**src/rtl/led_arbiter_pkg.sv**
```systemverilog
// Shared defaults, FSM state encoding and sizing helper for the LED bank arbiter.
package led_arbiter_pkg;

    localparam int N_REQ_DEF    = 4;
    localparam int BITS_DEF     = 4;
    localparam int LOG2HOLD_DEF = 22;

    typedef enum logic {
        IDLE = 1'b0,
        OWN  = 1'b1
    } state_t;

    function automatic int ptr_width(input int n);
        return (n > 1) ? $clog2(n) : 1;
    endfunction

endpackage

```
**src/rtl/led_rr_pick.sv**
```systemverilog
// Round-robin priority search: first asserted request at or after rr_ptr, wrapping.
module led_rr_pick #(
    parameter int unsigned N_REQ = 4,
    parameter int unsigned PTR_W = 2
) (
    input  logic [N_REQ-1:0] req,
    input  logic [PTR_W-1:0] rr_ptr,
    output logic [N_REQ-1:0] winner,
    output logic [PTR_W-1:0] winner_idx,
    output logic             valid
);

    always_comb begin
        winner     = '0;
        winner_idx = '0;
        valid      = 1'b0;
        for (int unsigned i = 0; i < N_REQ; i++) begin
            logic [31:0]      pos;
            logic [PTR_W-1:0] pos_w;
            pos   = (32'(rr_ptr) + i) % N_REQ;
            pos_w = PTR_W'(pos);
            if (!valid && req[pos_w]) begin
                valid         = 1'b1;
                winner[pos_w] = 1'b1;
                winner_idx    = pos_w;
            end
        end
    end

endmodule

```
**src/rtl/led_arbiter.sv**
```systemverilog
// Time-sliced round-robin arbiter granting one requester at a time ownership of a 4-LED bank.
module led_arbiter
    import led_arbiter_pkg::*;
#(
    parameter int N_REQ    = N_REQ_DEF,
    parameter int BITS     = BITS_DEF,
    parameter int LOG2HOLD = LOG2HOLD_DEF
) (
    input  logic                  clk,
    input  logic                  rst,
    input  logic [N_REQ-1:0]      req,
    input  logic [N_REQ*BITS-1:0] data,
    output logic [N_REQ-1:0]      grant,
    output logic                  busy,
    output logic                  LED2,
    output logic                  LED3,
    output logic                  LED4,
    output logic                  LED5
);

    localparam int PTR_W = ptr_width(N_REQ);

    state_t              state_q, state_d;
    logic [N_REQ-1:0]    grant_q, grant_d;
    logic                busy_q, busy_d;
    logic [LOG2HOLD-1:0] hold_q, hold_d;
    logic [PTR_W-1:0]    rr_ptr_q, rr_ptr_d;
    logic [BITS-1:0]     led_q, led_d;

    logic [N_REQ-1:0]    pick_oh;
    logic [PTR_W-1:0]    pick_idx;
    logic                pick_valid;
    logic                owner_req;
    logic                expiry;
    logic                rearb;

    led_rr_pick #(
        .N_REQ (N_REQ),
        .PTR_W (PTR_W)
    ) u_pick (
        .req        (req),
        .rr_ptr     (rr_ptr_q),
        .winner     (pick_oh),
        .winner_idx (pick_idx),
        .valid      (pick_valid)
    );

    // Early release and expiry share one re-arbitration path; searching from
    // rr_ptr (owner+1) visits the owner last, so it keeps the grant only when alone.
    always_comb begin
        state_d   = state_q;
        grant_d   = grant_q;
        hold_d    = hold_q;
        rr_ptr_d  = rr_ptr_q;
        owner_req = |(req & grant_q);
        expiry    = &hold_q;
        rearb     = (state_q == IDLE) || !owner_req || expiry;

        if (rearb) begin
            hold_d = '0;
            if (pick_valid) begin
                state_d  = OWN;
                grant_d  = pick_oh;
                rr_ptr_d = (pick_idx == PTR_W'(N_REQ - 1)) ? '0 : pick_idx + PTR_W'(1);
            end else begin
                state_d = IDLE;
                grant_d = '0;
            end
        end else begin
            hold_d = hold_q + LOG2HOLD'(1);
        end

        busy_d = |grant_d;

        led_d = '0;
        for (int unsigned i = 0; i < N_REQ; i++) begin
            if (grant_q[i]) begin
                led_d = led_d | data[i*BITS +: BITS];
            end
        end
    end

    always_ff @(posedge clk or posedge rst) begin
        if (rst) begin
            state_q  <= IDLE;
            grant_q  <= '0;
            busy_q   <= 1'b0;
            hold_q   <= '0;
            rr_ptr_q <= '0;
            led_q    <= '0;
        end else begin
            state_q  <= state_d;
            grant_q  <= grant_d;
            busy_q   <= busy_d;
            hold_q   <= hold_d;
            rr_ptr_q <= rr_ptr_d;
            led_q    <= led_d;
        end
    end

    assign grant = grant_q;
    assign busy  = busy_q;
    assign LED2  = led_q[BITS-1];
    assign LED3  = led_q[BITS-2];
    assign LED4  = led_q[BITS-3];
    assign LED5  = led_q[BITS-4];

endmodule
```
**config.mk**
```make
export PLATFORM = asap7
export DESIGN_NAME = led_arbiter
export DESIGN_NICKNAME = d
export VERILOG_FILES = /design/src/rtl/led_arbiter_pkg.sv /design/src/rtl/led_rr_pick.sv /design/src/rtl/led_arbiter.sv
export SDC_FILE = /design/constraint.sdc
export NUM_CORES = 1
export LEC_CHECK = 0
export ABC_CLOCK_PERIOD_IN_PS = 380
export BUFFER_PORTS_ARGS = -buffer_cell BUFx2_ASAP7_75t_R
export CORE_MARGIN = 1
export CORE_UTILIZATION = 30
export CORNER = TC
export CTS_BUF_LIST = BUFx16f_ASAP7_75t_R
export CTS_CLUSTER_DIAMETER = 5
export DETAILED_ROUTE_END_ITERATION = 8
export PLACE_DENSITY = 0.57
export SLEW_MARGIN = 30
export SYNTH_ARGS = -nofsm -noshare
export SYNTH_HDL_FRONTEND = slang
export SYNTH_SLANG_ARGS = --single-unit
```
**constraint.sdc**
```tcl
# times in ps, capacitances in fF
create_clock -name clk -period 380 [get_ports clk]
set_input_delay 57 -clock clk [delete_from_list [all_inputs] [get_ports clk]]
set_output_delay 57 -clock clk [all_outputs]
set_load 10 [all_outputs]
```
==> summary.txt, run 1 <==
Critical path
  – CP arrival: 346 ps
  – Required time worst endpoint: 398 ps
  – Critical R2R Launch: hold_q[0]$_DFF_PP0_
  – Crit. End Element: register
  – CP Class: register to register
  – Reg2reg setup slack: between 50 and 60 ps
  – FF-to-FF path depth: 5
  – Worst reg2reg path endpoint: rr_ptr_q[1]$_DFFE_PP0P_
  – Setup crit start kind: register
  – Critical-path maximum fanout: 14

Clocking
  – CTS clock-pin slew for the worst setup and hold paths: 10 ps
  – Setup Fix Bufs, Post-CTS: 0
  – Cts hold-fix bufs: 0
  – Root Driver: BUFx16f
  – Clk buf depth: 2
  – CTS resizes: 0
  – CTS tree: done
  – H-tree depth: 2
  – Clk Latency, worst-skew pair: 40 ps
  – CTS buffer count: 5
  – Sink Count: 34

Power and ir drop
  – Pwr/cell area: 13,100 nW/um^2
  – Power consumption: 0.433 mW
  – VDD IR max: between 3000 and 4000 uV
  – Pleak: 21.4 nW

Die
  – Site Rows: 34
  – Die height: 11.3 um
  – Initial Util: 0.307
  – Io pins: 31
  – Die X-Extent: roughly 11 um
  – Core Area: 85.3 sq um
  – DIE AREA: 129 sq um

STA
  – Final Hold Viols: 0
  – Worst rel slew slack: 0.674
  – Fin Clk Skew: between 2 and 3 ps
  – Final Slew Violations: 0
  – Final Cycle Share: 0.862
  – Setup TNS Final: 0 ps
  – Hold Worst Slack: 41.7 ps
  – Fmax: 3050 MHz
  – Worst slew pin tran: roughly 100 ps
  – PnR worst setup slack: 52.3 ps
  – RSZ-0062 raised after global routing: no
  – Setup-failing EPs final: 0
  – Min Tclk post-route: around 330 ps

Route
  – DRC: 0
  – DR vias/cell: 6.09
  – Vias: 1,850
  – DR iter-0 viols: 33
  – Detail Route Antenna Nets: 0
  – Drt total wl: 488 um
  – Wire per inst: 1.61 um
  – DR pass1 iterations: 4

Logic synthesis
  – Sequential-to-total area share from yosys stat: 0.492
  – Mapped Cells: 171
  – Xor and xnor area share after synthesis: 0.0306
  – Largest family of logic cells by synthesized area: simple AND/OR/NAND/NOR gates
  – Distinct cells, synth: 29
  – Count of state elements after synthesis: 34
  – Synthesized-area fraction occupied by adder cells: 0
  – Synthesized cell area: 26.2 sq um
  – Compound-Gate Fraction of Synth Area: 0.200
  – Yosys warns: 1
  – Syn Area/Cell: ~0.15 sq um
  – Simple-Gate Fraction of Synth Area: 0.219

Global route
  – Largest net degree at the start of global routing: 35
  – Tot GR Track Use: 0.0492
  – First-pass GRT wire length: 791 um
  – Gr ovfl total: 0
  – Vias in the first global route: between 1.5k and 2k

Outcome
  – Status: complete, no violations

Layout
  – Final nets: 257
  – ANT cells: 0
  – Layout fillers: 413
  – Syn-to-layout area delta: 26.1%
  – Commonest cells after routing, fill and taps aside: DFFASRHQNx1, TIEHIx1, BUFx2
  – Share of post-route cells with drive strength above 1: 0.280

Hold path
  – WHS Endpoint: led_q[1]$_DFF_PP0_
  – Start point of the worst hold path: data[9]
  – Hold WC Path Type: input port to register
  – WHS Path Cells: 2

Flow run
  – Max-cap violations: 0

Placement
  – Setup WS pre-CTS: 50.7 ps
  – HPWL after detailed placement: 345 um
  – IO buf count: 30
  – Placer Congestion: 0.519
## where the power goes
part	switching, mW	internal, mW	total (mW)
Combinational	0.111	0.0645	0.176
Sequential	0.0160	0.103	0.119
Clock	0.0453	0.0926	0.138
Total	0.173	0.260	0.433
## area by class of cell
class,count,area [sq um],share of cell area
tap,68,1.98,0.0601
tie,34,1.49,0.0451
clock inverter,3,0.160,0.00486
clock buffer,5,1.60,0.0486
multi-input combinational,112,11.8,0.357
sequential,34,12.9,0.390
inverter,15,0.656,0.0199
timing repair buffer,33,2.45,0.0742
## flip-flops by register name, summed over array words and instances, names as in the netlist
signal and flops:
grant 4, state_q 1, rr_ptr_q 2, hold_q 22
led_q 4, busy 1
## cells in the mapped netlist
cell,count,area (sq um)
DFFASRHQNx1,34,12.9
AND3x1,21,1.84
INVx1,15,0.656
NAND2x1,12,1.05
OR3x1,9,0.787
OR4x1,8,0.816
OAI21x1,7,0.816
AO221x1,6,0.875
AO22x1,6,0.787
BUFx2,6,0.437
OA21x2,6,0.612
AO21x1,5,0.437
OR2x2,5,0.437
XOR2x2,5,0.802
AOI21x1,4,0.467
AND2x2,3,0.262
AO21x2,3,0.306
AO32x1,2,0.233
BUFx6f,2,0.292
NOR2x1,2,0.175
OA211x2,2,0.233
AND2x4,1,0.146
AOI211x1,1,0.175
AOI22x1,1,0.146
BUFx3,1,0.0875
OA22x2,1,0.146
OR4x2,1,0.117
OR5x1,1,0.117
TIEHIx1,1,0.0437
## worst max-delay path, stage by stage, from the launching register on
cell and delay [ps]:
DFFASRHQNx1 74, OR5x1 50, OR4x1 43, OR4x2 70, AO32x1 50, AOI22x1 17
## routing by layer
metal  vias to the layer above  GRT usage  wire length [um]
M1                         703          -                 -
M2                        1033      0.110               188
M3                          85     0.0945               232
M4                          29     0.0161                42
M5                           0     0.0210                25
M6                           0          0                 0
M7                           -          0                 0
## cell families (layout without fill, tap and decap cells)
| group | after synthesis | in the layout |
|---|---|---|
| and+or+nand+nor | 63 | 63 |
| AOI/OAI and AO/OA | 44 | 44 |
| DFF | 34 | 34 |
| buffers and inverters | 24 | 56 |
| xor gates and xnor gates | 5 | 5 |
| other | 1 | 34 |
## how the worst max path moves through the flow
stage                        startpoint                 endpoint  slack [ps]  cells past startpoint
floorplan           hold_q[0]$_DFF_PP0_  rr_ptr_q[1]$_DFFE_PP0P_          44                      6
detailed placement  hold_q[0]$_DFF_PP0_  rr_ptr_q[0]$_DFFE_PP0P_          51                      5
CTS                 hold_q[0]$_DFF_PP0_  rr_ptr_q[1]$_DFFE_PP0P_          52                      5
global route        hold_q[0]$_DFF_PP0_  rr_ptr_q[1]$_DFFE_PP0P_          44                      5
finish              hold_q[0]$_DFF_PP0_  rr_ptr_q[1]$_DFFE_PP0P_          52                      5
global placement    hold_q[0]$_DFF_PP0_  rr_ptr_q[1]$_DFFE_PP0P_          55                      5
## stage by stage
step	area, sq um	util	std cells
after floorplan	27.6	-	204
after global placement	31.2	0.366	296
after detailed placement	31.2	0.366	296
after CTS	33.0	0.387	304
after global routing	33.0	0.387	304
final	33.0	0.387	304
Power figures use the tool's default switching activity.
==> inputs of run 2 (changes only) <==
--- a/config.mk
+++ b/config.mk
@@ -10,7 +10,7 @@
 export CORE_MARGIN = 1
 export CORE_UTILIZATION = 30
 export CORNER = TC
-export CTS_BUF_LIST = BUFx16f_ASAP7_75t_R
+export CTS_BUF_LIST = BUFx4_ASAP7_75t_R
 export CTS_CLUSTER_DIAMETER = 5
 export DETAILED_ROUTE_END_ITERATION = 8
 export PLACE_DENSITY = 0.57
==> summary.txt, run 2 (synthesis results as in run 1) <==
Outcome
  – Status: complete, no violations

STA
  – Fin Clk Skew: 3.32 ps
  – Min Tclk post-route: 328 ps
  – Final Cycle Share: 0.864
  – Fmax: 3040 MHz
  – Setup TNS Final: 0 ps
  – Setup-failing EPs final: 0
  – Final Slew Violations: 0
  – PnR worst setup slack: 51.5 ps
  – Worst rel slew slack: 0.672
  – RSZ-0062 raised after global routing: no
  – Worst slew pin tran: 105 ps
  – Final Hold Viols: 0

Die
  – DIE AREA: about 130 sq um
  – Initial Util: 0.307
  – Site Rows: 34
  – Io pins: 31
  – Die height: 11.3 um
  – Die X-Extent: 11.3 um
  – Core Area: 85.3 sq um

Global route
  – M2 Track Usage GR: 0.107
  – First-pass GRT wire length: between 700 and 800 um
  – Gr ovfl total: 0
  – Vias in the first global route: 1,760
  – GRT busiest layer: M2
  – Largest net degree at the start of global routing: 35
  – Tot GR Track Use: 0.0483
  – M3 global-route usage: 0.0957
  – M4 GRT Util: 0.0151

Clocking
  – CTS clock-pin slew for the worst setup and hold paths: 22 ps
  – Root Driver: BUFx4
  – H-tree depth: 2
  – Sink Count: 34
  – CTS buffer count: 5
  – Cts hold-fix bufs: 0
  – Clk Latency, worst-skew pair: 55 ps
  – Setup Fix Bufs, Post-CTS: 0
  – Clk buf depth: 2
  – CTS tree: done
  – CTS resizes: 0

Layout
  – ANT cells: 0
  – Syn-to-layout area delta: 22.3%
  – Max reg flops: 22
  – Share of post-route cells with drive strength above 1: 0.288
  – Top reg by flops: hold_q
  – Commonest cells after routing, fill and taps aside: DFFASRHQNx1, TIEHIx1, BUFx2
  – Final nets: approximately 260

Placement
  – Setup WS pre-CTS: around 51 ps
  – Placer Congestion: 0.519
  – IO buf count: 30
  – HPWL after detailed placement: 345 um

Route
  – Detail Route Antenna Nets: 0
  – Routed wl M3: ~230 um
  – M4 wire length: 46 um
  – Wl on M2: 186 um
  – DR iter-0 viols: 23
  – DR vias/cell: 6.06
  – Vias: 1,842
  – Drt total wl: 486 um
  – DRC: 0
  – Wire per inst: 1.60 um
  – DR pass1 iterations: 4

Critical path
  – Required time worst endpoint: 432 ps
  – Slowest cell on crit path: DFFASRHQNx1
  – Crit path buf inv count: 0
  – Critical R2R Launch: hold_q[0]$_DFF_PP0_
  – Crit-path cells: OR5x1, OR4x1, OR4x2, AND2x4, OA211x2
  – CP Class: register to register
  – CP arrival: 381 ps
  – Critical-path maximum fanout: 15
  – CP Launch Point: hold_q[0]$_DFF_PP0_
  – CP max stage delay: 78 ps
  – Setup crit start kind: register
  – CP Depth: 5
  – Setup crit end: hold_q[15]$_DFF_PP0_
  – Crit. End Element: register
  – Reg2reg setup slack: 52 ps
  – Crit path max-delay family: simple AND/OR/NAND/NOR gates
  – FF-to-FF path depth: 5
  – Worst reg2reg path endpoint: hold_q[15]$_DFF_PP0_

Power and ir drop
  – P_int: 0.200 mW
  – Clock share of power: 0.193
  – Logic pwr share: 0.484
  – VDD IR max: between 3000 and 4000 uV
  – Switch share: 0.450
  – Psw: 0.164 mW
  – Pleak: approximately 20 nW
  – Pwr/cell area: 11,400 nW/um^2
  – Seq pwr share: 0.323

Flow run
  – Max-cap violations: 0

Hold path
  – Hold WC Path Type: input port to register
[run 2: cell types whose count changed in the layout (fill, tap and decap cells not counted), sizes merged]
cell / change
INV: -2
BUF: +2
[run 2: area by class of cell]
| type | count | area, sq um |
|---|---|---|
| Clock buffer | 7 | 0.714 |
| Clock inverter | 1 | 0.0729 |
| Fill cell | 417 | 53.2 |
| Inverter | 15 | 0.656 |
| Multi-Input combinational cell | 112 | 11.8 |
| Sequential cell | 34 | 12.9 |
| Tap cell | 68 | 1.98 |
| Tie cell | 34 | 1.49 |
| Timing Repair Buffer | 33 | 2.45 |
[run 2: metrics by stage]
| step | instances | total power [mW] | hold slack [ps] | instance area [sq um] | util |
|---|---|---|---|---|---|
| final | 304 | 0.364 | 23.7 | 32.0 | 0.376 |
| after global placement | 296 | 0.297 | 70.6 | 31.2 | 0.366 |
| after global routing | 304 | 0.379 | 20.8 | 32.0 | 0.376 |
| after CTS | 304 | 0.367 | 22.5 | 32.0 | 0.376 |
| after detailed placement | 296 | 0.298 | 70.6 | 31.2 | 0.366 |
| after floorplan | 204 | 0.278 | 67.8 | 27.6 | - |
[run 2: how the worst min path moves through the flow]
stage	startpoint	endpoint	slack, ps	depth (start not counted)
global placement	hold_q[21]$_DFF_PP0_	hold_q[21]$_DFF_PP0_	71	2
CTS	data[15]	led_q[3]$_DFF_PP0_	22	2
floorplan	data[12]	led_q[0]$_DFF_PP0_	68	1
detailed placement	hold_q[4]$_DFF_PP0_	hold_q[4]$_DFF_PP0_	71	2
global route	data[15]	led_q[3]$_DFF_PP0_	21	2
finish	data[15]	led_q[3]$_DFF_PP0_	24	2
[run 2: power by group through the flow]
stage	Sequential, mW	Combinational [mW]	Clock (mW)
final	0.118	0.176	0.0701
after global routing	0.119	0.185	0.0749
after CTS	0.118	0.178	0.0716
after detailed placement	0.120	0.177	0
after global placement	0.120	0.177	0
after floorplan	0.112	0.166	0
[run 2: metal layers]
metal	share of wire	vias to the layer above
M6	0	0
M1	-	703
M7	0	-
M2	0.38	1023
M5	0.049	0
M4	0.095	28
M3	0.47	88
==> inputs of run 3 (changes only) <==
--- a/config.mk
+++ b/config.mk
@@ -17,4 +17,6 @@
 export SLEW_MARGIN = 30
 export SYNTH_ARGS = -nofsm -noshare
 export SYNTH_HDL_FRONTEND = slang
+export SYNTH_HIERARCHICAL = 1
+export SYNTH_MINIMUM_KEEP_SIZE = 0
 export SYNTH_SLANG_ARGS = --single-unit
==> summary.txt, run 3 <==
Outcome
  – Status: complete, no violations

STA
  – Hold Worst Slack: between 20 and 25 ps
  – Fin Clk Skew: between 3 and 4 ps
  – Worst rel slew slack: 0.622
  – Setup TNS Final: 0 ps
  – Final Hold Viols: 0
  – Final Slew Violations: 0
  – Fmax: 2730 MHz
  – RSZ-0062 raised after global routing: no
  – Setup-failing EPs final: 0
  – Worst slew pin tran: about 120 ps
  – Final Cycle Share: 0.965
  – Min Tclk post-route: 367 ps

Placement
  – IO buf count: 30
  – Post-place instance area: 32.0 sq um
  – HPWL after detailed placement: 331 um
  – Placer Congestion: 0.490

Logic synthesis
  – Top FF cell, synth: DFFASRHQNx1
  – Sequential-to-total area share from yosys stat: 0.472
  – Yosys top cell area share: 0.472
  – Count of state elements after synthesis: 34
  – Synthesized cell area: 27.3 sq um
  – Synth area leaders: DFFASRHQNx1, AND3x1, AO21x1, NAND2x1, XOR2x2
  – Distinct cells, synth: 31
  – Yosys warns: 33
  – Ys async rst share: 1.00
  – Mapped Cells: 178
  – Most frequent cells after synthesis: DFFASRHQNx1, AND3x1, INVx1
  – Count leader, synth: DFFASRHQNx1
  – Syn Area/Cell: roughly 0.15 sq um
  – Synth area leader: DFFASRHQNx1

Die
  – Initial Util: 0.304
  – Site Rows: 35
  – Die X-Extent: roughly 12 um
  – Die height: 11.5 um
  – Io pins: 31
  – Core Area: 89.8 sq um
  – DIE AREA: 133 sq um

Clocking
  – H-tree depth: 2
  – CTS clock-pin slew for the worst setup and hold paths: 20 ps
  – CTS buffer count: 5
  – Cts hold-fix bufs: 0
  – Clk Latency, worst-skew pair: 55 ps
  – Clk buf depth: 2
  – CTS tree: done
  – CTS resizes: 0
  – Root Driver: BUFx4
  – Setup Fix Bufs, Post-CTS: 0
  – Sink Count: 34

Power and ir drop
  – VDD IR max: 2490 uV
  – Clock share of power: 0.168
  – P_int: approximately 0.2 mW
  – Pleak: 20.7 nW
  – Seq pwr share: 0.303
  – Psw: 0.161 mW
  – Logic pwr share: 0.530
  – Switch share: 0.451
  – Pwr/cell area: 10,900 nW/um^2

Hold path
  – Hold WC Path Type: input port to register
  – Start point of the worst hold path: data[12]
  – WHS Path Cells: 2

Global route
  – Tot GR Track Use: 0.0439
  – Vias in the first global route: ~1.8k
  – Gr ovfl total: 0
  – Largest net degree at the start of global routing: 35
  – First-pass GRT wire length: 765 um

Critical path
  – Critical R2R Launch: hold_q[1]$_DFF_PP0_
  – Setup crit start kind: register
  – Critical-path maximum fanout: 26
  – CP arrival: 417 ps
  – Required time worst endpoint: 430 ps
  – Crit. End Element: register
  – CP Class: register to register
  – CP Launch Point: hold_q[1]$_DFF_PP0_
  – FF-to-FF path depth: 5

Layout
  – Commonest cells after routing, fill and taps aside: DFFASRHQNx1, TIEHIx1, BUFx2
  – Final nets: ~270
  – Layout fillers: between 400 and 500
  – Final Cell Area: between 30 and 40 sq um
  – ANT cells: 0
  – Top reg by flops: hold_q
  – Share of post-route cells with drive strength above 1: 0.309
  – Syn-to-layout area delta: 19.6%
  – Max reg flops: 22

Route
  – DR pass1 iterations: 4
  – Routed wl M3: 222 um
  – Wl on M2: 182 um
  – Wire per inst: around 1.5 um
  – DRC: 0
  – DR vias/cell: 5.81
  – M4 wire length: 20 um
  – Vias: 1,820
  – DR iter-0 viols: slightly above 70
  – Detail Route Antenna Nets: 0
  – Drt total wl: 459 um

Flow run
  – Max-cap violations: 0
-- run 3: final timing paths --
kind,to,slack (ps)
setup / recovery,hold_q[15]$_DFF_PP0_,13
hold / removal,led_q[0]$_DFF_PP0_,23
setup reg to reg,hold_q[15]$_DFF_PP0_,13
hold reg to reg,rr_ptr_q[0]$_DFFE_PP0P_,58
max in group asynchronous,hold_q[17]$_DFF_PP0_,311
min in group asynchronous,led_q[2]$_DFF_PP0_,30
-- run 3: area by class of cell --
| class | count | area (sq um) | share of cell area |
|---|---|---|---|
| Clock buffer | 5 | 0.510 | 0.0156 |
| Inverter | 18 | 0.889 | 0.0272 |
| Tap cell | 70 | 2.04 | 0.0625 |
| Timing Repair Buffer | 33 | 2.45 | 0.0750 |
| Clock inverter | 2 | 0.117 | 0.00357 |
| Multi-Input combinational cell | 117 | 12.3 | 0.376 |
| Sequential cell | 34 | 12.9 | 0.394 |
| Tie cell | 34 | 1.49 | 0.0455 |
-- run 3: per-layer routing --
layer / global-route usage / part of all wire
M3: 0.0841 / 0.48
M6: 0 / 0
M7: 0 / 0
M2: 0.0937 / 0.40
M4: 0.0111 / 0.044
M5: 0.0273 / 0.072
-- run 3: cell families after synthesis --
family / after synthesis / synth area share
simple gates: 65 / 0.224
compound gates: 46 / 0.191
flops: 34 / 0.472
buf+inv: 26 / 0.0768
xor+xnor: 6 / 0.0352
other cells: 1 / 0.00160
-- run 3: stage by stage --
step	setup slack (ps)	power [mW]	cells	utilization
after floorplan	6.23	0.281	211	-
after global placement	18.7	0.300	306	0.357
after detailed placement	16.0	0.300	306	0.357
after CTS	12.4	0.359	313	0.364
after global routing	1.71	0.371	313	0.364
final	13.4	0.356	313	0.364
-- run 3: worst max-delay path, stage by stage (launching register included) --
cell	delay, ps
DFFASRHQNx1	75
OR4x2	58
OR5x1	53
OR3x1	51
OA21x2	66
OA211x2	57
-- run 3: power by group through the flow --
stage	Clock [mW]	Combinational (mW)	Sequential, mW
after global placement	0	0.190	0.110
after floorplan	0	0.170	0.110
after global routing	0.0636	0.199	0.109
after CTS	0.0607	0.190	0.108
final	0.0597	0.189	0.108
after detailed placement	0	0.190	0.110
